This design was run with a modified .lib file in place of the original IHP SG13G2 PDK's. Gate delays, capacitances and power were changed (see the excerpt below), so these are not the results of the original IHP SG13G2. The PDK's .lef, .gds and wire RC files are unchanged.

## src/rtl/pcs_pkg.sv

```systemverilog
// Shared 64b66b PCS definitions: sync header codes, block-lock states and
// the header validity check used by the receive path.
package pcs_pkg;

  localparam logic [1:0] SYNC_DATA = 2'b01;
  localparam logic [1:0] SYNC_CTRL = 2'b10;

  typedef enum logic [1:0] {
    HUNT,
    SLIP,
    WAIT,
    LOCKED
  } block_lock_state_t;

  // Only the two transition patterns are legal; 00/11 mean we are misaligned.
  function automatic logic is_valid_sync(input logic [1:0] hdr);
    return (hdr == SYNC_DATA) || (hdr == SYNC_CTRL);
  endfunction

endpackage

```

## src/rtl/rx_block_lock.sv

```systemverilog
// 64b66b block-lock FSM: slips the upstream gearbox until LOCK_COUNT good sync
// headers arrive in a row, then monitors bad headers per window to drop lock.
module rx_block_lock
  import pcs_pkg::*;
#(
  parameter int LOCK_COUNT    = 64,
  parameter int UNLOCK_THRESH = 16,
  parameter int SLIP_WAIT     = 2
) (
  input  logic       i_clk,
  input  logic       i_reset,
  input  logic [1:0] i_header,
  input  logic       i_header_valid,
  output logic       o_slip,
  output logic       o_block_lock,
  output logic       o_lock_lost
);

  localparam int CW = $clog2(LOCK_COUNT + 1);
  localparam int WW = $clog2(SLIP_WAIT + 1);

  localparam logic [CW-1:0] LOCK_LAST   = CW'(LOCK_COUNT - 1);
  localparam logic [CW-1:0] UNLOCK_LAST = CW'(UNLOCK_THRESH - 1);
  localparam logic [WW-1:0] WAIT_LAST   = WW'(SLIP_WAIT - 1);

  block_lock_state_t state_reg, state_next;
  logic [CW-1:0] sh_cnt_reg, sh_cnt_next;
  logic [CW-1:0] inv_cnt_reg, inv_cnt_next;
  logic [WW-1:0] wait_cnt_reg, wait_cnt_next;
  logic slip_reg, slip_next;
  logic lock_reg, lock_next;
  logic lost_reg, lost_next;
  logic hdr_ok;

  assign hdr_ok = is_valid_sync(i_header);

  always_comb begin
    state_next    = state_reg;
    sh_cnt_next   = sh_cnt_reg;
    inv_cnt_next  = inv_cnt_reg;
    wait_cnt_next = wait_cnt_reg;
    lock_next     = lock_reg;
    slip_next     = 1'b0;
    lost_next     = 1'b0;

    case (state_reg)
      HUNT: begin
        if (i_header_valid) begin
          if (!hdr_ok) begin
            state_next  = SLIP;
            sh_cnt_next = '0;
          end else if (sh_cnt_reg == LOCK_LAST) begin
            state_next   = LOCKED;
            lock_next    = 1'b1;
            sh_cnt_next  = '0;
            inv_cnt_next = '0;
          end else begin
            sh_cnt_next = sh_cnt_reg + CW'(1);
          end
        end
      end

      // Single-cycle state regardless of strobes, so slips can never be adjacent.
      SLIP: begin
        slip_next     = 1'b1;
        state_next    = WAIT;
        wait_cnt_next = '0;
      end

      WAIT: begin
        if (i_header_valid) begin
          if (wait_cnt_reg == WAIT_LAST) begin
            state_next    = HUNT;
            sh_cnt_next   = '0;
            wait_cnt_next = '0;
          end else begin
            wait_cnt_next = wait_cnt_reg + WW'(1);
          end
        end
      end

      LOCKED: begin
        if (i_header_valid) begin
          // Unlock is tested first so it wins on the last strobe of a window.
          if (!hdr_ok && (inv_cnt_reg == UNLOCK_LAST)) begin
            state_next   = SLIP;
            lock_next    = 1'b0;
            lost_next    = 1'b1;
            sh_cnt_next  = '0;
            inv_cnt_next = '0;
          end else if (sh_cnt_reg == LOCK_LAST) begin
            sh_cnt_next  = '0;
            inv_cnt_next = '0;
          end else begin
            sh_cnt_next = sh_cnt_reg + CW'(1);
            if (!hdr_ok) begin
              inv_cnt_next = inv_cnt_reg + CW'(1);
            end
          end
        end
      end

      default: begin
        state_next   = HUNT;
        lock_next    = 1'b0;
        sh_cnt_next  = '0;
        inv_cnt_next = '0;
      end
    endcase
  end

  always_ff @(posedge i_clk) begin
    if (i_reset) begin
      state_reg    <= HUNT;
      sh_cnt_reg   <= '0;
      inv_cnt_reg  <= '0;
      wait_cnt_reg <= '0;
      slip_reg     <= 1'b0;
      lock_reg     <= 1'b0;
      lost_reg     <= 1'b0;
    end else begin
      state_reg    <= state_next;
      sh_cnt_reg   <= sh_cnt_next;
      inv_cnt_reg  <= inv_cnt_next;
      wait_cnt_reg <= wait_cnt_next;
      slip_reg     <= slip_next;
      lock_reg     <= lock_next;
      lost_reg     <= lost_next;
    end
  end

  assign o_slip       = slip_reg;
  assign o_block_lock = lock_reg;
  assign o_lock_lost  = lost_reg;

endmodule

```

## config.mk

```make
export PLATFORM = ihp-sg13g2
export DESIGN_NAME = rx_block_lock
export DESIGN_NICKNAME = d
export VERILOG_FILES = /design/src/rtl/pcs_pkg.sv /design/src/rtl/rx_block_lock.sv
export SDC_FILE = /design/constraint.sdc
export NUM_CORES = 1
export LEC_CHECK = 0
export ABC_AREA = 1
export ABC_CLOCK_PERIOD_IN_PS = 810
export BUFFER_PORTS_ARGS = -buffer_cell sg13g2_buf_2
export CORE_MARGIN = 22
export CORE_UTILIZATION = 45
export CTS_CLUSTER_DIAMETER = 120
export CTS_CLUSTER_SIZE = 7
export DETAILED_ROUTE_END_ITERATION = 8
export GPL_TIMING_DRIVEN = 0
export LIB_FILES = /design/modified/sg13g2_stdcell_typ_1p20V_25C.lib
export PLACE_DENSITY = 0.59
export SYNTH_ARGS = -nofsm -noshare
export SYNTH_HDL_FRONTEND = slang
export SYNTH_SLANG_ARGS = --single-unit
```

## constraint.sdc

```tcl
create_clock -name i_clk -period 0.81 [get_ports i_clk]
set_input_delay 0.0405 -clock i_clk [delete_from_list [all_inputs] [get_ports i_clk]]
set_output_delay 0.0405 -clock i_clk [all_outputs]
set_load 0.1 [all_outputs]
```

## ihp-sg13g2_excerpts/config.mk

```make
# From ihp-sg13g2/config.mk (excerpt)
# A value set with ?= is a default, which the design's own settings replace.
export DONT_USE_CELLS += \
sg13g2_lgcp_1 \
sg13g2_sighold \
sg13g2_slgcp_1 \
sg13g2_dfrbp_2
export IO_PLACER_V ?= Metal2
export IO_PLACER_H ?= Metal3
export CORE_MARGIN ?= 17.5
export PLACE_DENSITY ?= 0.65
export MIN_ROUTING_LAYER    ?= Metal2
export MAX_ROUTING_LAYER    ?= Metal5
```

## ihp-sg13g2_excerpts/tech.lef

```lef
# From ihp-sg13g2/lef/sg13g2_tech.lef (excerpt)
LAYER Metal2
  TYPE ROUTING ;
  DIRECTION VERTICAL ;
  PITCH 0.48 ;
  WIDTH 0.20 ;
END Metal2
LAYER Metal3
  TYPE ROUTING ;
  DIRECTION HORIZONTAL ;
  PITCH 0.42 ;
  WIDTH 0.20 ;
END Metal3
LAYER Metal4
  TYPE ROUTING ;
  DIRECTION VERTICAL ;
  PITCH 0.48 ;
  WIDTH 0.20 ;
END Metal4
LAYER Metal5
  TYPE ROUTING ;
  DIRECTION HORIZONTAL ;
  PITCH 0.42 ;
  WIDTH 0.20 ;
END Metal5
# From ihp-sg13g2/lef/sg13g2_stdcell.lef (excerpt)
SITE CoreSite
  CLASS CORE ;
  SIZE 0.48 BY 3.78 ;
END CoreSite
```

## ihp-sg13g2_excerpts/setRC.tcl

```tcl
# From ihp-sg13g2/setRC.tcl (excerpt)
# kohm/um and pF/um, for estimates until the routed wires are extracted.
set_layer_rc -layer Metal2 -resistance 2.53519E-03 -capacitance 1.69121E-04
set_layer_rc -layer Metal3 -resistance 1.54329E-03 -capacitance 1.82832E-04
set_layer_rc -layer Metal4 -resistance 6.31424E-04 -capacitance 1.66454E-04
set_layer_rc -layer Metal5 -resistance 6.84051E-04 -capacitance 8.57431E-05
set_wire_rc -signal -resistance 2.07259E-03 -capacitance 1.73072E-04
set_wire_rc -clock -resistance 2.48603E-03 -capacitance 1.44812E-04
```

## ihp-sg13g2_excerpts/modified/cells.lib

```liberty
/* Modified .lib (not the original IHP SG13G2 values) */
/* Excerpt of the modified library that the flow read. It holds, for a selection of cell families,
   the type with the most instances after synthesis of run 1. Some cells of the worst setup path
   after layout of run 1 are included. Delay tables are given for some arcs of that path, cut to the
   rows and columns near its slews and loads. Further tables are examples, with their first few
   index points only. Other cells, attributes and tables are omitted. */
/* /design/modified/sg13g2_stdcell_typ_1p20V_25C.lib (modified) */
library (sg13g2_stdcell_typ_1p20V_25C) {
  delay_model : table_lookup;
  capacitive_load_unit (1,pf);
  leakage_power_unit : "1pW";
  time_unit : "1ns";
  voltage_unit : "1V";
  nom_voltage : 1.2;
  power_lut_template (POWER_7x7ds1) {
    variable_1 : input_transition_time;
    variable_2 : total_output_net_capacitance;
  }
  lu_table_template (TIMING_DELAY_7x7ds1) {
    variable_1 : input_net_transition;
    variable_2 : total_output_net_capacitance;
  }
  power_lut_template (passive_POWER_7x1ds1) {
    variable_1 : input_transition_time;
  }
  cell (sg13g2_a21oi_1) {
    area : 9.072;
    cell_leakage_power : 66.3967;
    pin (Y) {
      direction : "output";
      function : "!((A1*A2)+B1)";
      timing () {
        related_pin : "A1";
        timing_sense : negative_unate;
        timing_type : combinational;
        cell_rise (TIMING_DELAY_7x7ds1) {
          index_1 ("0.0186, 0.0966");
          index_2 ("0.001, 0.0234");
          values ( \
            "0.0248624, 0.0947126", \
            "0.0385033, 0.111916" \
          );
        }
      }
      internal_power () {
        related_pin : "B1";
        rise_power (POWER_7x7ds1) {
          index_1 ("0.0186, 0.0966, 0.174");
          index_2 ("0.001, 0.0234");
          values ( \
            "0.00227092, 0.00272402", \
            "0.00221073, 0.00247201", \
            "0.00236667, 0.00239449" \
          );
        }
      }
    }
    pin (A1) {
      direction : "input";
      capacitance : 0.00265225;
      rise_capacitance : 0.00262761;
      fall_capacitance : 0.00267689;
    }
    pin (A2) {
      direction : "input";
      capacitance : 0.00268355;
      rise_capacitance : 0.00272432;
      fall_capacitance : 0.00264278;
    }
    pin (B1) {
      direction : "input";
      capacitance : 0.0025329;
      rise_capacitance : 0.00259494;
      fall_capacitance : 0.00247086;
    }
  }
  cell (sg13g2_buf_2) {
    area : 9.072;
    pin (X) {
      direction : "output";
      function : "A";
      timing () {
        related_pin : "A";
        timing_sense : positive_unate;
        timing_type : combinational;
        cell_rise (TIMING_DELAY_7x7ds1) {
          index_1 ("0.0186, 0.0966");
          index_2 ("0.001, 0.0468, 0.078");
          values ( \
            "0.0386871, 0.0870794, 0.117277", \
            "0.0645208, 0.113659, 0.143824" \
          );
        }
      }
    }
    pin (A) {
      direction : "input";
      capacitance : 0.0028288;
      rise_capacitance : 0.00287604;
      fall_capacitance : 0.00278156;
    }
  }
  cell (sg13g2_buf_4) {
    area : 14.5152;
    cell_leakage_power : 226.027;
    pin (X) {
      direction : "output";
      function : "A";
    }
    pin (A) {
      direction : "input";
      capacitance : 0.00399832;
      rise_capacitance : 0.00416794;
      fall_capacitance : 0.00382872;
    }
  }
  cell (sg13g2_dfrbpq_1) {
    area : 48.9888;
    cell_leakage_power : 245.048;
    pin (Q) {
      direction : "output";
      function : "IQ";
      timing () {
        related_pin : "CLK";
        timing_sense : non_unate;
        timing_type : rising_edge;
        cell_rise (TIMING_DELAY_7x7ds1) {
          index_1 ("0.0186, 0.0966");
          index_2 ("0.0234, 0.039");
          values ( \
            "0.177245, 0.211898", \
            "0.207762, 0.242507" \
          );
        }
      }
    }
    pin (CLK) {
      direction : "input";
      capacitance : 0.00218805;
      rise_capacitance : 0.00234579;
      fall_capacitance : 0.00200402;
      internal_power () {
        rise_power (passive_POWER_7x1ds1) {
          index_1 ("0.0186, 0.0966, 0.174");
          values ( \
            "0.0125934, 0.012153, 0.0121831" \
          );
        }
      }
    }
    pin (D) {
      direction : "input";
      capacitance : 0.0011215;
      rise_capacitance : 0.00111353;
      fall_capacitance : 0.00112948;
    }
    pin (RESET_B) {
      direction : "input";
      capacitance : 0.00401846;
      rise_capacitance : 0.00402631;
      fall_capacitance : 0.00401192;
    }
    ff (IQ,IQN) {
      clear : "RESET_B'";
      clocked_on : "CLK";
      next_state : "D";
    }
  }
  cell (sg13g2_inv_1) {
    area : 5.4432;
    cell_leakage_power : 35.2818;
    pin (Y) {
      direction : "output";
      function : "!(A)";
      timing () {
        related_pin : "A";
        timing_sense : negative_unate;
        timing_type : combinational;
        cell_rise (TIMING_DELAY_7x7ds1) {
          index_1 ("0.0186, 0.0966");
          index_2 ("0.001, 0.0234");
          values ( \
            "0.0211816, 0.0874438", \
            "0.0410284, 0.1312" \
          );
        }
      }
    }
    pin (A) {
      direction : "input";
      capacitance : 0.00220794;
      rise_capacitance : 0.00224778;
      fall_capacitance : 0.0021681;
    }
  }
  cell (sg13g2_nand2_1) {
    area : 7.2576;
    cell_leakage_power : 47.9349;
    pin (Y) {
      direction : "output";
      function : "!(A*B)";
    }
    pin (A) {
      direction : "input";
      capacitance : 0.00236646;
      rise_capacitance : 0.00240066;
      fall_capacitance : 0.00233226;
    }
    pin (B) {
      direction : "input";
      capacitance : 0.00244206;
      rise_capacitance : 0.00253874;
      fall_capacitance : 0.00234536;
    }
  }
  cell (sg13g2_nand2_2) {
    area : 10.8864;
    pin (Y) {
      direction : "output";
      function : "!(A*B)";
      timing () {
        related_pin : "A";
        timing_sense : negative_unate;
        timing_type : combinational;
        cell_fall (TIMING_DELAY_7x7ds1) {
          index_1 ("0.0186, 0.0966, 0.174");
          index_2 ("0.001, 0.0468, 0.078");
          values ( \
            "0.0177658, 0.0822317, 0.12479", \
            "0.0311451, 0.108726, 0.151802", \
            "0.038694, 0.13174, 0.177458" \
          );
        }
      }
      timing () {
        related_pin : "B";
        timing_sense : negative_unate;
        timing_type : combinational;
        cell_rise (TIMING_DELAY_7x7ds1) {
          index_1 ("0.0186, 0.0966");
          index_2 ("0.001, 0.0468");
          values ( \
            "0.0157521, 0.0578078", \
            "0.0312145, 0.0854426" \
          );
        }
        cell_fall (TIMING_DELAY_7x7ds1) {
          index_1 ("0.0966, 0.174");
          index_2 ("0.001, 0.0468");
          values ( \
            "0.0367075, 0.108898", \
            "0.0452648, 0.12909" \
          );
        }
      }
    }
    pin (A) {
      direction : "input";
      capacitance : 0.00458513;
      rise_capacitance : 0.00466106;
      fall_capacitance : 0.0045092;
    }
    pin (B) {
      direction : "input";
      capacitance : 0.00468477;
      rise_capacitance : 0.00488089;
      fall_capacitance : 0.00448864;
    }
  }
  cell (sg13g2_nor2_1) {
    area : 7.2576;
    cell_leakage_power : 58.0465;
    pin (Y) {
      direction : "output";
      function : "!(A+B)";
      timing () {
        related_pin : "B";
        timing_sense : negative_unate;
        timing_type : combinational;
        cell_fall (TIMING_DELAY_7x7ds1) {
          index_1 ("0.0186, 0.0966");
          index_2 ("0.001, 0.0234, 0.039");
          values ( \
            "0.0116275, 0.0390825, 0.0573518", \
            "0.0228941, 0.0634839, 0.0833112" \
          );
        }
      }
      internal_power () {
        related_pin : "B";
        rise_power (POWER_7x7ds1) {
          index_1 ("0.0186, 0.0966, 0.174");
          index_2 ("0.001, 0.0234");
          values ( \
            "0.00218997, 0.00259958", \
            "0.00210819, 0.00235125", \
            "0.00225926, 0.00232957" \
          );
        }
      }
    }
    pin (A) {
      direction : "input";
      capacitance : 0.00270621;
      rise_capacitance : 0.00268084;
      fall_capacitance : 0.00273157;
    }
    pin (B) {
      direction : "input";
      capacitance : 0.00259796;
      rise_capacitance : 0.00266357;
      fall_capacitance : 0.00253235;
    }
  }
  cell (sg13g2_o21ai_1) {
    area : 9.072;
    cell_leakage_power : 45.5904;
    pin (Y) {
      direction : "output";
      function : "!((A1+A2)*B1)";
      timing () {
        related_pin : "A1";
        timing_sense : negative_unate;
        timing_type : combinational;
        cell_rise (TIMING_DELAY_7x7ds1) {
          index_1 ("0.0186, 0.0966");
          index_2 ("0.001, 0.0234, 0.039");
          values ( \
            "0.0421101, 0.140885, 0.20852", \
            "0.0600694, 0.1613, 0.229113" \
          );
        }
      }
    }
    pin (A1) {
      direction : "input";
      capacitance : 0.00357384;
      rise_capacitance : 0.00367203;
      fall_capacitance : 0.00347566;
    }
    pin (A2) {
      direction : "input";
      capacitance : 0.00354104;
      rise_capacitance : 0.00373919;
      fall_capacitance : 0.00334288;
    }
    pin (B1) {
      direction : "input";
      capacitance : 0.00340221;
      rise_capacitance : 0.0034976;
      fall_capacitance : 0.00330682;
    }
  }
  cell (sg13g2_tiehi) {
    area : 7.2576;
    cell_leakage_power : 23.8071;
    pin (L_HI) {
      direction : "output";
      function : "1";
    }
  }
  cell (sg13g2_xor2_1) {
    area : 14.5152;
    cell_leakage_power : 101.649;
    pin (X) {
      direction : "output";
      function : "(A^B)";
      timing () {
        related_pin : "A";
        timing_sense : non_unate;
        timing_type : combinational;
        cell_rise (TIMING_DELAY_7x7ds1) {
          index_1 ("0.0186, 0.0966, 0.174");
          index_2 ("0.001, 0.0234, 0.039");
          values ( \
            "0.0440446, 0.143, 0.210775", \
            "0.0655047, 0.167825, 0.23582", \
            "0.0786375, 0.188723, 0.257287" \
          );
        }
      }
    }
    pin (A) {
      direction : "input";
      capacitance : 0.00649216;
      rise_capacitance : 0.00656942;
      fall_capacitance : 0.00641487;
    }
    pin (B) {
      direction : "input";
      capacitance : 0.00580324;
      rise_capacitance : 0.00589495;
      fall_capacitance : 0.00571153;
    }
  }
}
```

# results with the modified .lib
### The excerpt's cells in the synthesized netlist of run 1

Instances and area:

| library cell | number | area of all instances (um2) |
|---|---|---|
| nor2_1 | 37 | 268.5 |
| dfrbpq_1 | 21 | 1028.8 |
| a21oi_1 | 13 | 117.9 |
| nand2_1 | 13 | 94.3 |
| inv_1 | 13 | 70.8 |
| nand2_2 | 10 | 108.9 |
| o21ai_1 | 3 | 27.2 |
| buf_4 | 1 | 14.5 |
| xor2_1 | 1 | 14.5 |
| tiehi | 1 | 7.3 |
| other types (14) | 47 | 479.0 |
| all cells | 160 | 2231.7 |

### Worst setup path after layout of run 1, arc by arc

With extracted wires. A load is pins plus wire; the timer also models wire resistance, so a delay can differ from the table's value at that load.

| start of the path | value |
|---|---|
| kind | reg2reg |
| launch clock arrival | 0.1216 ns |

Arcs:

| library cell | pins | edges | input wire delay (ns) | slew at the input (ns) | load capacitance (pF) | cell delay (ns) | output arrival (ns) |
|---|---|---|---|---|---|---|---|
| dfrbpq_1 | CLK to Q | rise to rise | 0.0000 | 0.0258 | 0.0293 | 0.1931 | 0.3147 |
| nand2_2 | B to Y | rise to fall | 0.0001 | 0.0996 | 0.0264 | 0.0771 | 0.3919 |
| nand2_2 | B to Y | fall to rise | 0.0002 | 0.0623 | 0.0141 | 0.0383 | 0.4304 |
| nand2_2 | A to Y | rise to fall | 0.0001 | 0.0305 | 0.0092 | 0.0316 | 0.4621 |
| nor2_2 | A to Y | fall to rise | 0.0000 | 0.0256 | 0.0145 | 0.0435 | 0.5057 |
| buf_2 | A to X | rise to rise | 0.0001 | 0.0397 | 0.0375 | 0.0838 | 0.5896 |
| nand2_2 | A to Y | rise to fall | 0.0010 | 0.0590 | 0.0242 | 0.0605 | 0.6511 |
| nor2b_1 | A to Y | fall to rise | 0.0005 | 0.0554 | 0.0041 | 0.0346 | 0.6862 |
| nor2_1 | B to Y | rise to fall | 0.0000 | 0.0305 | 0.0037 | 0.0168 | 0.7031 |
| nor2_1 | B to Y | fall to rise | 0.0000 | 0.0133 | 0.0018 | 0.0204 | 0.7235 |

| at the end point | value |
|---|---|
| arrival | 0.7235 ns |
| required time | 0.8438 ns |
| slack | 0.1203 ns |

# results with the modified .lib
==> results of run 1 <==
## cell type report
cell class	count	area share, %
Buffer	1	0.570
Clock buffer	5	2.85
Clock inverter	3	0.641
Inverter	17	4.21
Multi-Input combinational cell	120	42.2
Sequential cell	21	40.4
Tie cell	21	5.99
Timing Repair Buffer	9	3.14
## logic make-up after synthesis
| family | synth area share, % |
|---|---|
| simple gates | 39.9 |
| flops | 46.1 |
| compound gates | 7.56 |
| buf+inv | 5.45 |
| xor+xnor | 0.650 |
| other cells | 0.325 |
## worst register-to-register path, stage delays in order (launching register included)
cell	delay, ns
sg13g2_dfrbpq_1	0.19
sg13g2_nand2_2	0.08
sg13g2_nand2_2	0.04
sg13g2_nand2_2	0.03
sg13g2_nor2_2	0.04
sg13g2_buf_2	0.08
sg13g2_nand2_2	0.06
sg13g2_nor2b_1	0.04
sg13g2_nor2_1	0.02
sg13g2_nor2_1	0.02
## per-layer routing
layer	vias up	wire [um]	track usage, %
Metal2	424	1970	10.7
Metal3	16	1360	5.94
Metal5	-	0	0
Metal4	0	93	0.152
Metal1	591	-	-
## stage by stage
stage	util, %	area (um^2)	setup WS [ns]
6_report	53.4	2550	0.120
4_1_cts	53.3	2540	0.0802
5_1_grt	53.4	2550	0.0476
3_5_place_dp	51.5	2450	0.0862
2_1_floorplan	-	2380	0.245
3_3_place_gp	51.2	2440	0.151
## Yosys cell counts, drive strengths merged
| master | count | area (um^2) |
|---|---|---|
| nand3b | 2 | 25.4 |
| nor2b | 7 | 67.1 |
| a21oi | 13 | 118 |
| nor3 | 21 | 212 |
| a22oi | 1 | 10.8 |
| nand2b | 1 | 14.5 |
| inv | 17 | 107 |
| xor2 | 1 | 14.5 |
| tiehi | 1 | 7.26 |
| nand3 | 5 | 45.4 |
| nor4 | 1 | 10.9 |
| o21ai | 3 | 27.2 |
| buf | 1 | 14.5 |
| dfrbpq | 21 | 1030 |
| nand4 | 1 | 10.9 |
| a21o | 1 | 12.7 |
| nand2 | 23 | 203 |
| nor2 | 40 | 301 |
## what timing repair did
item,CTS,global route
setup buffers,0,0
setup endpoints to repair,0,1
hold buffers,0,0
gates resized for setup,0,1
## power groups by stage
stage	Sequential [mW]	Combinational [mW]	Clock, mW
floorplan	1.85	0.271	0
global placement	1.81	0.395	0
detailed placement	1.81	0.405	0
CTS	1.80	0.407	0.647
global route	1.81	0.460	0.686
finish	1.80	0.411	0.620
## path summary, 6_finish.rpt
check | slack, ns | cells after the start | to
hold / removal | 0.06 | 3 | state_reg[0]
setup reg to reg | 0.12 | 9 | inv_cnt_reg[5]
hold reg to reg | 0.20 | 1 | wait_cnt_reg[1]
setup / recovery | 0.12 | 9 | inv_cnt_reg[5]
==> flow_summary.html, run 1 <==
<table>
<tr><th>Metric</th><th>Value</th></tr>
<tr><th colspan="2">Place</th></tr>
<tr><td>Post-detail-place hpwl</td><td>2710 um</td></tr>
<tr><td>Port buffer count</td><td>7</td></tr>
<tr><td>Number of cells in the design after placement</td><td>189</td></tr>
<tr><td>Final weighted congestion in routability-driven placement</td><td>~0.45</td></tr>
<tr><th colspan="2">Floorplanning</th></tr>
<tr><td>Site Rows</td><td>18</td></tr>
<tr><td>Overall die width</td><td>114 um</td></tr>
<tr><td>Core Region</td><td>around 4800 um^2</td></tr>
<tr><td>Die Ht</td><td>114 um</td></tr>
<tr><td>Area of the die</td><td>around 13000 um^2</td></tr>
<tr><td>Starting utilization of the core area</td><td>between 40% and 50%</td></tr>
<tr><td>I/O pin cnt</td><td>8</td></tr>
<tr><td>Tap cell count</td><td>0</td></tr>
<tr><th colspan="2">Pwr</th></tr>
<tr><td>Share of total power in the clock network</td><td>21.9%</td></tr>
<tr><td>Combinational power share</td><td>14.5%</td></tr>
<tr><td>Total power of the final layout</td><td>2.83 mW</td></tr>
<tr><td>Net switching component of the power</td><td>0.507 mW</td></tr>
<tr><td>Switching portion of total power</td><td>17.9%</td></tr>
<tr><td>Maximum resistive drop on vdd</td><td>0.00853 V</td></tr>
<tr><td>Internal power summed over all cells</td><td>between 2 and 2.5 mW</td></tr>
<tr><td>PwrDens</td><td>around 1100 nW/um^2</td></tr>
<tr><td>Portion of total power attributed to sequential cells</td><td>63.6%</td></tr>
<tr><td>Leak Pwr</td><td>about 63 nW</td></tr>
<tr><th colspan="2">Critical path</th></tr>
<tr><td>Required time of the critical path</td><td>between 0.8 and 0.9 ns</td></tr>
<tr><td>Startpoint Class</td><td>flip-flop</td></tr>
<tr><td>Arr. time, crit path</td><td>approximately 0.72 ns</td></tr>
<tr><td>Worst Setup SP</td><td>state_reg[0]</td></tr>
<tr><td>Cell at the slowest stage of the critical path</td><td>sg13g2_dfrbpq_1</td></tr>
<tr><td>Maximum fanout encountered on the critical timing path</td><td>8</td></tr>
<tr><td>Gate family responsible for the most delay along the worst path</td><td>simple AND/OR/NAND/NOR gates</td></tr>
<tr><td>Chain of cells forming the critical path</td><td>nand2_2 -&gt; nand2_2 -&gt; nand2_2 -&gt; nor2_2 -&gt; buf_2 -&gt; nand2_2 -&gt; nor2b_1 -&gt; nor2_1 -&gt; nor2_1</td></tr>
<tr><td>CP Capture Type</td><td>flip-flop</td></tr>
<tr><td>Worst reg2reg startpoint</td><td>state_reg[0]</td></tr>
<tr><td>Total buffers and inverters traversed by the critical path</td><td>1</td></tr>
<tr><td>Most repeated library cell on the critical path</td><td>sg13g2_nand2_2</td></tr>
<tr><td>Crit path kind</td><td>reg2reg</td></tr>
<tr><td>Slowest cell delay on critical path</td><td>around 0.19 ns</td></tr>
<tr><th colspan="2">STA</th></tr>
<tr><td>Hold Slack</td><td>about 0.056 ns</td></tr>
<tr><td>Slew at the pin closest to its max-slew limit</td><td>between 0.1 and 0.15 ns</td></tr>
<tr><td>Max-fanout violation count</td><td>0</td></tr>
<tr><td>Final critical-path share of the clock period</td><td>a little under nine tenths</td></tr>
<tr><td>Unrepaired setup endpoints after global routing</td><td>no</td></tr>
<tr><td>Highest Clock Rate</td><td>1450 MHz</td></tr>
<tr><td>Final setup violating endpoints</td><td>0</td></tr>
<tr><td>Layout Skew</td><td>0.00273 ns</td></tr>
<tr><td>Final worst path period need</td><td>0.690 ns</td></tr>
<tr><td>Max transition margin</td><td>94.1%</td></tr>
<tr><td>Slew Viols, Final</td><td>0</td></tr>
<tr><td>Sum of negative setup slack</td><td>0 ns</td></tr>
<tr><td>Final hold violation count</td><td>0</td></tr>
<tr><th colspan="2">Finish</th></tr>
<tr><td>Commonest non-fill, non-tap cell in the layout</td><td>sg13g2_nor2_1</td></tr>
<tr><td>Number of non-filler instances in the completed layout</td><td>between 150 and 200</td></tr>
<tr><td>Layout area overhead</td><td>14.1%</td></tr>
<tr><td>Area occupied by registers</td><td>~1000 um^2</td></tr>
<tr><td>Most frequent cells in the layout</td><td>sg13g2_nor2_1 (37), sg13g2_dfrbpq_1 (21), sg13g2_tiehi (21)</td></tr>
<tr><td>N_diodes</td><td>0</td></tr>
<tr><td>Fraction of layout instances using a drive strength above 1</td><td>approximately 18%</td></tr>
<tr><td>Filler cells</td><td>297</td></tr>
<tr><td>Final #Nets</td><td>201</td></tr>
<tr><td>Combined area of the multi-input logic cells</td><td>~1100 um^2</td></tr>
<tr><th colspan="2">Clocking</th></tr>
<tr><td>Maximum buffer depth of the clock tree</td><td>2</td></tr>
<tr><td>Insertion delay to the later sink of the worst-skew pair</td><td>0.12 ns</td></tr>
<tr><td>Deepest level of the CTS H-tree</td><td>2</td></tr>
<tr><td>Root Buffer Master</td><td>sg13g2_buf_4</td></tr>
<tr><td>Clock net sink count</td><td>21</td></tr>
<tr><td>CTS tree</td><td>done</td></tr>
<tr><td>Clock Pin Slew Worst Setup and Hold Paths</td><td>about 0.030 ns</td></tr>
<tr><td>Clock buffers created by TritonCTS</td><td>5</td></tr>
<tr><th colspan="2">Drt</th></tr>
<tr><td>Number of design rule violations left after detail routing</td><td>0</td></tr>
<tr><td>Number of search-and-repair iterations in the first detailed-routing pass</td><td>4</td></tr>
<tr><td>Number of nets with antenna violations after routing</td><td>0</td></tr>
<tr><td>Via-to-Cell Ratio</td><td>roughly 5.2</td></tr>
<tr><td>WL per Instance</td><td>17.4 um</td></tr>
<tr><td>First-iteration detailed-routing DRC count</td><td>29</td></tr>
<tr><td>Count of vias placed by the detailed router</td><td>1031</td></tr>
<tr><td>Total routed wirelength</td><td>3420 um</td></tr>
<tr><th colspan="2">Worst hold path</th></tr>
<tr><td>Worst hold-check path type</td><td>in2reg</td></tr>
<tr><td>Worst hold start</td><td>i_reset</td></tr>
<tr><th colspan="2">Synthesis</th></tr>
<tr><td>Number of storage elements in the synthesis netlist</td><td>21</td></tr>
<tr><td>Synthesized instance count</td><td>160</td></tr>
<tr><td>Total number of yosys warnings</td><td>1</td></tr>
<tr><td>Sequential area share after synthesis</td><td>46.1%</td></tr>
<tr><td>Synthesized cell area</td><td>2230 um^2</td></tr>
<tr><td>Number of distinct library cells after synthesis</td><td>24</td></tr>
<tr><td>Syn avg cell area</td><td>between 10 and 15 um^2</td></tr>
<tr><th colspan="2">Status</th></tr>
<tr><td>Outcome</td><td>finished, final reports clean</td></tr>
<tr><th colspan="2">GRT</th></tr>
<tr><td>Number of global-route vias before repair</td><td>1101</td></tr>
<tr><td>Overall routing resource usage</td><td>under 10%</td></tr>
<tr><td>Pin count of the biggest net entering global routing</td><td>9</td></tr>
<tr><td>Global route total overflow</td><td>0</td></tr>
<tr><td>Antenna violations before repair</td><td>0</td></tr>
<tr><td>First-pass GRT wire length</td><td>~5800 um</td></tr>
<tr><th colspan="2">Flow run</th></tr>
<tr><td>Maximum Capacitance Violations</td><td>0</td></tr>
</table>
Power figures use the tool's default switching activity.
==> run 2, diff against run 1 <==
--- a/config.mk
+++ b/config.mk
@@ -16,6 +16,7 @@
 export GPL_TIMING_DRIVEN = 0
 export LIB_FILES = /design/modified/sg13g2_stdcell_typ_1p20V_25C.lib
 export PLACE_DENSITY = 0.59
+export REMOVE_ABC_BUFFERS = 1
 export SYNTH_ARGS = -nofsm -noshare
 export SYNTH_HDL_FRONTEND = slang
 export SYNTH_SLANG_ARGS = --single-unit
# results with the modified .lib
==> run 2 against run 1 <==
Flip-flop and latch count did not move. Critical path depth did not move. Global-route usage rose by 0.14 points. Hold slack got worse by 0.049 ns. First-iteration DRC count rose by 79%. Clock power rose by 2%. Maximum frequency fell by 4.0%. Largest power group unchanged. Critical endpoint is now inv_cnt_reg[4]. Non-clock buffer count fell by 1. Cell count fell by 0.51%. Clock-buffer cell count did not move.
==> flow_summary.html, run 2 (same netlist as run 1, synthesis figures left out) <==
<table>
<tr><th>Metric</th><th>Value</th></tr>
<tr><th colspan="2">Drt</th></tr>
<tr><td>First-iteration detailed-routing DRC count</td><td>52</td></tr>
<tr><td>Number of search-and-repair iterations in the first detailed-routing pass</td><td>4</td></tr>
<tr><td>WL per Instance</td><td>approximately 17 um</td></tr>
<tr><td>Via-to-Cell Ratio</td><td>around 5.4</td></tr>
<tr><td>Number of nets with antenna violations after routing</td><td>0</td></tr>
<tr><td>Total routed wirelength</td><td>3430 um</td></tr>
<tr><td>Number of design rule violations left after detail routing</td><td>0</td></tr>
<tr><td>Count of vias placed by the detailed router</td><td>1058</td></tr>
<tr><th colspan="2">STA</th></tr>
<tr><td>Layout Skew</td><td>0.00426 ns</td></tr>
<tr><td>Hold Slack</td><td>0.00733 ns</td></tr>
<tr><td>Final critical-path share of the clock period</td><td>88.7%</td></tr>
<tr><td>Final worst path period need</td><td>0.719 ns</td></tr>
<tr><td>Final setup violating endpoints</td><td>0</td></tr>
<tr><td>Slew at the pin closest to its max-slew limit</td><td>between 0.1 and 0.15 ns</td></tr>
<tr><td>Max-fanout violation count</td><td>0</td></tr>
<tr><td>Highest Clock Rate</td><td>1390 MHz</td></tr>
<tr><td>Final WS setup</td><td>0.0913 ns</td></tr>
<tr><td>Sum of negative setup slack</td><td>0 ns</td></tr>
<tr><td>Slew Viols, Final</td><td>0</td></tr>
<tr><td>Unrepaired setup endpoints after global routing</td><td>no</td></tr>
<tr><td>Max transition margin</td><td>between 90 and 100%</td></tr>
<tr><td>Final hold violation count</td><td>0</td></tr>
<tr><th colspan="2">Critical path</th></tr>
<tr><td>Slowest cell delay on critical path</td><td>0.19 ns</td></tr>
<tr><td>Chain of cells forming the critical path</td><td>nand2_2 -&gt; nand2_2 -&gt; nand2_2 -&gt; nor2_2 -&gt; buf_1 -&gt; nand2_2 -&gt; nor2_1 -&gt; nor2_1 -&gt; nor2_1</td></tr>
<tr><td>Reg-to-reg endpoint</td><td>inv_cnt_reg[4]</td></tr>
<tr><td>Number of gates on the worst path with buffers counted</td><td>9</td></tr>
<tr><td>Worst reg2reg startpoint</td><td>state_reg[0]</td></tr>
<tr><td>Gate family responsible for the most delay along the worst path</td><td>simple AND/OR/NAND/NOR gates</td></tr>
<tr><td>Startpoint Class</td><td>flip-flop</td></tr>
<tr><td>Crit path kind</td><td>reg2reg</td></tr>
<tr><td>Total buffers and inverters traversed by the critical path</td><td>1</td></tr>
<tr><td>Required time of the critical path</td><td>between 0.8 and 0.9 ns</td></tr>
<tr><td>Worst reg2reg setup slack</td><td>0.09 ns</td></tr>
<tr><td>Arr. time, crit path</td><td>0.76 ns</td></tr>
<tr><td>Cell at the slowest stage of the critical path</td><td>sg13g2_dfrbpq_1</td></tr>
<tr><td>CP Capture Type</td><td>flip-flop</td></tr>
<tr><td>Length in cells of the worst reg-to-reg path</td><td>9</td></tr>
<tr><td>Most repeated library cell on the critical path</td><td>sg13g2_nand2_2</td></tr>
<tr><td>Maximum fanout encountered on the critical timing path</td><td>8</td></tr>
<tr><th colspan="2">Floorplanning</th></tr>
<tr><td>Site Rows</td><td>18</td></tr>
<tr><td>I/O pin cnt</td><td>8</td></tr>
<tr><td>Area of the die</td><td>13100 um^2</td></tr>
<tr><td>Core Region</td><td>4770 um^2</td></tr>
<tr><td>Starting utilization of the core area</td><td>a little under half</td></tr>
<tr><td>Overall die width</td><td>114 um</td></tr>
<tr><td>Die Ht</td><td>114 um</td></tr>
<tr><td>Tap cell count</td><td>0</td></tr>
<tr><th colspan="2">Clocking</th></tr>
<tr><td>Root Buffer Master</td><td>sg13g2_buf_4</td></tr>
<tr><td>Deepest level of the CTS H-tree</td><td>2</td></tr>
<tr><td>Clock buffers created by TritonCTS</td><td>5</td></tr>
<tr><td>Clock Pin Slew Worst Setup and Hold Paths</td><td>around 0.03 ns</td></tr>
<tr><td>Clock net sink count</td><td>21</td></tr>
<tr><td>Insertion delay to the later sink of the worst-skew pair</td><td>0.13 ns</td></tr>
<tr><td>CTS tree</td><td>done</td></tr>
<tr><td>Number of buffers inserted by post-CTS setup repair</td><td>0</td></tr>
<tr><td>Count of hold buffers inserted by post-cts repair</td><td>0</td></tr>
<tr><td>Gates resized, CTS repair</td><td>0</td></tr>
<tr><td>Maximum buffer depth of the clock tree</td><td>2</td></tr>
<tr><th colspan="2">GRT</th></tr>
<tr><td>Overall routing resource usage</td><td>roughly 4.2%</td></tr>
<tr><td>Number of global-route vias before repair</td><td>1100</td></tr>
<tr><td>Antenna violations before repair</td><td>0</td></tr>
<tr><td>First-pass GRT wire length</td><td>~5800 um</td></tr>
<tr><td>Pin count of the biggest net entering global routing</td><td>9</td></tr>
<tr><td>Global route total overflow</td><td>0</td></tr>
<tr><th colspan="2">Worst hold path</th></tr>
<tr><td>Worst hold start</td><td>i_reset</td></tr>
<tr><td>Worst Hold Path EP</td><td>o_block_lock</td></tr>
<tr><td>Worst hold-check path type</td><td>in2reg</td></tr>
<tr><td>Number of cells traversed by the worst hold path</td><td>2</td></tr>
<tr><th colspan="2">Pwr</th></tr>
<tr><td>Leak Pwr</td><td>64.0 nW</td></tr>
<tr><td>Maximum resistive drop on vdd</td><td>between 0.01 and 0.015 V</td></tr>
<tr><td>PwrDens</td><td>1120 nW/um^2</td></tr>
<tr><th colspan="2">Flow run</th></tr>
<tr><td>Maximum Capacitance Violations</td><td>0</td></tr>
<tr><th colspan="2">Finish</th></tr>
<tr><td>Fraction of layout instances using a drive strength above 1</td><td>17.3%</td></tr>
<tr><td>Area occupied by registers</td><td>1030 um^2</td></tr>
<tr><td>Layout area overhead</td><td>13.3%</td></tr>
<tr><td>Post-Route Utilization</td><td>53.0%</td></tr>
<tr><td>Combined area of the multi-input logic cells</td><td>1070 um^2</td></tr>
<tr><td>N_diodes</td><td>0</td></tr>
<tr><td>Filler cells</td><td>~290</td></tr>
<tr><td>Commonest non-fill, non-tap cell in the layout</td><td>sg13g2_nor2_1</td></tr>
<tr><td>Final #Nets</td><td>200</td></tr>
<tr><td>Most frequent cells in the layout</td><td>sg13g2_nor2_1 (37), sg13g2_dfrbpq_1 (21), sg13g2_tiehi (21)</td></tr>
<tr><th colspan="2">Place</th></tr>
<tr><td>Final weighted congestion in routability-driven placement</td><td>0.474</td></tr>
<tr><td>Placement Setup Slack</td><td>around 0.089 ns</td></tr>
<tr><td>Post-detail-place hpwl</td><td>2680 um</td></tr>
<tr><td>Port buffer count</td><td>7</td></tr>
<tr><th colspan="2">Status</th></tr>
<tr><td>Outcome</td><td>finished, final reports clean</td></tr>
</table>
-- run 2: power breakdown --
group | switching, mW | internal, mW
sequential | 0.0524 | 1.75
clock | 0.219 | 0.412
combinational | 0.247 | 0.158
total | 0.518 | 2.32
-- run 2: worst reg2reg max path, delay by kind of cell (launching register included) --
family	cells	stage delay (ns)
simple gates	8	0.34
flops	1	0.19
buf+inv	1	0.11
-- run 2: per-layer routing --
layer | global-route usage (%) | vias to the layer above | wire length (um)
Metal1 | - | 587 | -
Metal2 | 10.3 | 454 | 1780
Metal3 | 6.48 | 17 | 1510
Metal4 | 0.418 | 0 | 136
Metal5 | 0 | - | 0
-- run 2: stage by stage --
step,area (um^2),total power [mW],std cells
6_report,2530,2.84,196
5_1_grt,2530,2.96,196
4_1_cts,2530,2.86,196
3_5_place_dp,2440,2.22,188
3_3_place_gp,2430,2.20,186
2_1_floorplan,2360,2.11,179
-- run 2: worst max-delay path by stage --
stage | startpoint | slack, ns | end
global placement | sh_cnt_reg[0] | 0.14 | inv_cnt_reg[5]
CTS | state_reg[0] | 0.09 | inv_cnt_reg[5]
floorplan | sh_cnt_reg[0] | 0.25 | inv_cnt_reg[4]
finish | state_reg[0] | 0.09 | inv_cnt_reg[4]
global route | state_reg[0] | 0.02 | inv_cnt_reg[5]
detailed placement | state_reg[0] | 0.09 | inv_cnt_reg[4]
-- run 2: final cells by class --
cell class,instances,share of cell area [%]
repair buffers,9,3.08
clock buffers,5,2.87
tie cells,21,6.03
inverters,17,4.23
multi-input cells,120,42.5
clock inverters,3,0.646
flip-flops and latches,21,40.7
==> run 3, diff against run 2 <==
--- a/config.mk
+++ b/config.mk
@@ -8,14 +8,17 @@
 export ABC_AREA = 1
 export ABC_CLOCK_PERIOD_IN_PS = 810
 export BUFFER_PORTS_ARGS = -buffer_cell sg13g2_buf_2
+export CELL_PAD_IN_SITES_DETAIL_PLACEMENT = 2
+export CELL_PAD_IN_SITES_GLOBAL_PLACEMENT = 2
+export CORE_ASPECT_RATIO = 0.7
 export CORE_MARGIN = 22
-export CORE_UTILIZATION = 45
+export CORE_UTILIZATION = 38
 export CTS_CLUSTER_DIAMETER = 120
 export CTS_CLUSTER_SIZE = 7
 export DETAILED_ROUTE_END_ITERATION = 8
 export GPL_TIMING_DRIVEN = 0
 export LIB_FILES = /design/modified/sg13g2_stdcell_typ_1p20V_25C.lib
-export PLACE_DENSITY = 0.59
+export PLACE_DENSITY = 0.75
 export REMOVE_ABC_BUFFERS = 1
 export SYNTH_ARGS = -nofsm -noshare
 export SYNTH_HDL_FRONTEND = slang
# results with the modified .lib
==> run 3 against run 2 <==
Worst setup slack got worse by 0.015 ns. Non-clock buffer count unchanged. Global-route usage rose by 0.43 points. Clock-buffer cell count unchanged. Clock power barely moved. Sequential share of layout area hardly changed. Combinational power grew 5.7%. Die area rose by 12%. Routed wire length is 30% higher.
==> flow_summary.html, run 3 (same netlist as run 1, synthesis figures left out) <==
<table>
<tr><th>Metric</th><th>Value</th></tr>
<tr><th colspan="2">Status</th></tr>
<tr><td>Outcome</td><td>finished, final reports clean</td></tr>
<tr><th colspan="2">Pwr</th></tr>
<tr><td>PwrDens</td><td>approximately 1100 nW/um^2</td></tr>
<tr><td>Share of total power in the clock network</td><td>22.0%</td></tr>
<tr><td>Net switching component of the power</td><td>around 0.54 mW</td></tr>
<tr><td>Portion of total power attributed to sequential cells</td><td>63.1%</td></tr>
<tr><td>Combinational power share</td><td>14.9%</td></tr>
<tr><td>Total power of the final layout</td><td>2.87 mW</td></tr>
<tr><td>Leak Pwr</td><td>81.3 nW</td></tr>
<tr><td>Maximum resistive drop on vdd</td><td>0.00945 V</td></tr>
<tr><td>Internal power summed over all cells</td><td>2.32 mW</td></tr>
<tr><td>Switching portion of total power</td><td>18.9%</td></tr>
<tr><th colspan="2">Clocking</th></tr>
<tr><td>Gates resized, CTS repair</td><td>0</td></tr>
<tr><td>Count of hold buffers inserted by post-cts repair</td><td>0</td></tr>
<tr><td>Root Buffer Master</td><td>sg13g2_buf_4</td></tr>
<tr><td>Number of buffers inserted by post-CTS setup repair</td><td>0</td></tr>
<tr><td>Insertion delay to the later sink of the worst-skew pair</td><td>about 0.13 ns</td></tr>
<tr><td>Clock net sink count</td><td>21</td></tr>
<tr><td>CTS tree</td><td>done</td></tr>
<tr><td>Maximum buffer depth of the clock tree</td><td>2</td></tr>
<tr><td>Deepest level of the CTS H-tree</td><td>2</td></tr>
<tr><td>Clock Pin Slew Worst Setup and Hold Paths</td><td>roughly 0.03 ns</td></tr>
<tr><td>Clock buffers created by TritonCTS</td><td>5</td></tr>
<tr><th colspan="2">GRT</th></tr>
<tr><td>Pin count of the biggest net entering global routing</td><td>9</td></tr>
<tr><td>Global routing Metal4 resource utilization</td><td>0%</td></tr>
<tr><td>Number of global-route vias before repair</td><td>1187</td></tr>
<tr><td>Antenna violations before repair</td><td>0</td></tr>
<tr><td>Metal2 demand-to-capacity share in global routing</td><td>10.7%</td></tr>
<tr><td>Global-route Metal3 utilization</td><td>7.93%</td></tr>
<tr><td>Overall routing resource usage</td><td>4.60%</td></tr>
<tr><td>First-pass GRT wire length</td><td>7390 um</td></tr>
<tr><td>Routing layer with the top usage in global route</td><td>Metal2</td></tr>
<tr><td>Global route total overflow</td><td>0</td></tr>
<tr><th colspan="2">Finish</th></tr>
<tr><td>Final #Nets</td><td>200</td></tr>
<tr><td>Fraction of layout instances using a drive strength above 1</td><td>18.4%</td></tr>
<tr><td>Commonest non-fill, non-tap cell in the layout</td><td>sg13g2_nor2_1</td></tr>
<tr><td>Combined area of the multi-input logic cells</td><td>1070 um^2</td></tr>
<tr><td>Number of non-filler instances in the completed layout</td><td>approximately 200</td></tr>
<tr><td>Filler cells</td><td>390</td></tr>
<tr><td>Layout area overhead</td><td>13.5%</td></tr>
<tr><td>N_diodes</td><td>0</td></tr>
<tr><td>Most frequent cells in the layout</td><td>sg13g2_nor2_1 (37), sg13g2_tiehi (21), sg13g2_dfrbpq_1 (20)</td></tr>
<tr><td>Area occupied by registers</td><td>1030 um^2</td></tr>
<tr><th colspan="2">Drt</th></tr>
<tr><td>First-iteration detailed-routing DRC count</td><td>31</td></tr>
<tr><td>Count of vias placed by the detailed router</td><td>1072</td></tr>
<tr><td>Total routed wirelength</td><td>around 4500 um</td></tr>
<tr><td>Number of design rule violations left after detail routing</td><td>0</td></tr>
<tr><td>Number of nets with antenna violations after routing</td><td>0</td></tr>
<tr><td>Via-to-Cell Ratio</td><td>5.47</td></tr>
<tr><td>Number of search-and-repair iterations in the first detailed-routing pass</td><td>7</td></tr>
<tr><td>WL per Instance</td><td>22.8 um</td></tr>
<tr><th colspan="2">Place</th></tr>
<tr><td>Placement Setup Slack</td><td>between 0.015 and 0.02 ns</td></tr>
<tr><td>Final weighted congestion in routability-driven placement</td><td>0.465</td></tr>
<tr><td>Port buffer count</td><td>7</td></tr>
<tr><td>Number of cells in the design after placement</td><td>~190</td></tr>
<tr><td>Post-detail-place hpwl</td><td>3660 um</td></tr>
<tr><th colspan="2">Critical path</th></tr>
<tr><td>Slowest cell delay on critical path</td><td>approximately 0.17 ns</td></tr>
<tr><td>Chain of cells forming the critical path</td><td>inv_2 -&gt; nor2_2 -&gt; nand2_2 -&gt; nor3_2 -&gt; nor2_2 -&gt; nor2_2 -&gt; buf_2 -&gt; nand2_2 -&gt; nor2b_1 -&gt; nor2_1 -&gt; nor2_1</td></tr>
<tr><td>Startpoint Class</td><td>flip-flop</td></tr>
<tr><td>Cell at the slowest stage of the critical path</td><td>sg13g2_dfrbpq_1</td></tr>
<tr><td>Required time of the critical path</td><td>about 0.85 ns</td></tr>
<tr><td>Worst reg2reg startpoint</td><td>sh_cnt_reg[4]</td></tr>
<tr><td>CP Capture Type</td><td>flip-flop</td></tr>
<tr><td>Most repeated library cell on the critical path</td><td>sg13g2_nor2_2</td></tr>
<tr><td>Crit path kind</td><td>reg2reg</td></tr>
<tr><td>Worst reg2reg setup slack</td><td>0.08 ns</td></tr>
<tr><td>Reg-to-reg endpoint</td><td>inv_cnt_reg[5]</td></tr>
<tr><td>Arr. time, crit path</td><td>0.77 ns</td></tr>
<tr><td>Maximum fanout encountered on the critical timing path</td><td>8</td></tr>
<tr><td>Length in cells of the worst reg-to-reg path</td><td>11</td></tr>
<tr><th colspan="2">Worst hold path</th></tr>
<tr><td>Worst hold-check path type</td><td>in2reg</td></tr>
<tr><td>Number of cells traversed by the worst hold path</td><td>2</td></tr>
<tr><td>Worst Hold Path EP</td><td>o_block_lock</td></tr>
<tr><td>Worst hold start</td><td>i_reset</td></tr>
<tr><th colspan="2">STA</th></tr>
<tr><td>Final worst path period need</td><td>0.734 ns</td></tr>
<tr><td>Hold Slack</td><td>0.0205 ns</td></tr>
<tr><td>Final setup violating endpoints</td><td>0</td></tr>
<tr><td>Highest Clock Rate</td><td>1360 MHz</td></tr>
<tr><td>Final hold violation count</td><td>0</td></tr>
<tr><td>Slew Viols, Final</td><td>0</td></tr>
<tr><td>Slew at the pin closest to its max-slew limit</td><td>0.148 ns</td></tr>
<tr><td>Max transition margin</td><td>94.1%</td></tr>
<tr><td>Sum of negative setup slack</td><td>0 ns</td></tr>
<tr><td>Layout Skew</td><td>0.00338 ns</td></tr>
<tr><td>Unrepaired setup endpoints after global routing</td><td>no</td></tr>
<tr><td>Max-fanout violation count</td><td>0</td></tr>
<tr><td>Final critical-path share of the clock period</td><td>90.6%</td></tr>
<tr><td>Final WS setup</td><td>0.0765 ns</td></tr>
<tr><th colspan="2">Floorplanning</th></tr>
<tr><td>Overall die width</td><td>136 um</td></tr>
<tr><td>Starting utilization of the core area</td><td>40.5%</td></tr>
<tr><td>Tap cell count</td><td>0</td></tr>
<tr><td>Core Region</td><td>about 5500 um^2</td></tr>
<tr><td>Die Ht</td><td>108 um</td></tr>
<tr><td>Site Rows</td><td>16</td></tr>
<tr><td>Area of the die</td><td>14700 um^2</td></tr>
<tr><td>I/O pin cnt</td><td>8</td></tr>
<tr><th colspan="2">Flow run</th></tr>
<tr><td>Maximum Capacitance Violations</td><td>0</td></tr>
</table>
run 3: changes by cell type in the layout (fill, tap and decap cells not counted):
cell / change
sg13g2_dfrbpq_1: -1
sg13g2_buf_1: -1
sg13g2_dfrbpq_2: +1
sg13g2_buf_2: +1
run 3: layout make-up:
| class | instances | area share [%] |
|---|---|---|
| Multi-Input combinational cell | 120 | 42.4 |
| Sequential cell | 21 | 40.7 |
| Tie cell | 21 | 6.02 |
| Inverter | 17 | 4.23 |
| Timing Repair Buffer | 9 | 3.15 |
| Clock buffer | 5 | 2.87 |
| Clock inverter | 3 | 0.645 |
run 3: metrics by stage:
stage               util, %  cell area (um^2)
finish                 45.9              2530
global route           45.9              2530
CTS                    45.9              2530
detailed placement     44.2              2440
global placement       44.0              2430
floorplan                 -              2360
run 3: worst max path at each step:
stage	cells after the start	to	startpoint
floorplan	10	inv_cnt_reg[4]	sh_cnt_reg[0]
global placement	10	inv_cnt_reg[4]	sh_cnt_reg[0]
detailed placement	11	inv_cnt_reg[5]	sh_cnt_reg[0]
CTS	11	inv_cnt_reg[5]	sh_cnt_reg[0]
global route	11	inv_cnt_reg[5]	sh_cnt_reg[4]
finish	11	inv_cnt_reg[5]	sh_cnt_reg[4]
run 3: critical path: cells and delay by family (launching register included):
| family | cells | cell delay [ns] |
|---|---|---|
| flops | 1 | 0.17 |
| buf+inv | 2 | 0.13 |
| simple gates | 9 | 0.34 |
run 3: power groups by stage:
| stage | Clock, mW | Combinational [mW] | Sequential [mW] |
|---|---|---|---|
| 2_1_floorplan | 0 | 0.264 | 1.85 |
| 3_3_place_gp | 0 | 0.398 | 1.82 |
| 3_5_place_dp | 0 | 0.424 | 1.82 |
| 4_1_cts | 0.660 | 0.428 | 1.81 |
| 5_1_grt | 0.694 | 0.488 | 1.82 |
| 6_report | 0.631 | 0.428 | 1.81 |
run 3: layer usage:
| layer | wire [um] | up-vias |
|---|---|---|
| Metal5 | 0 | - |
| Metal4 | 55 | 0 |
| Metal3 | 2100 | 13 |
| Metal2 | 2310 | 475 |
| Metal1 | - | 584 |
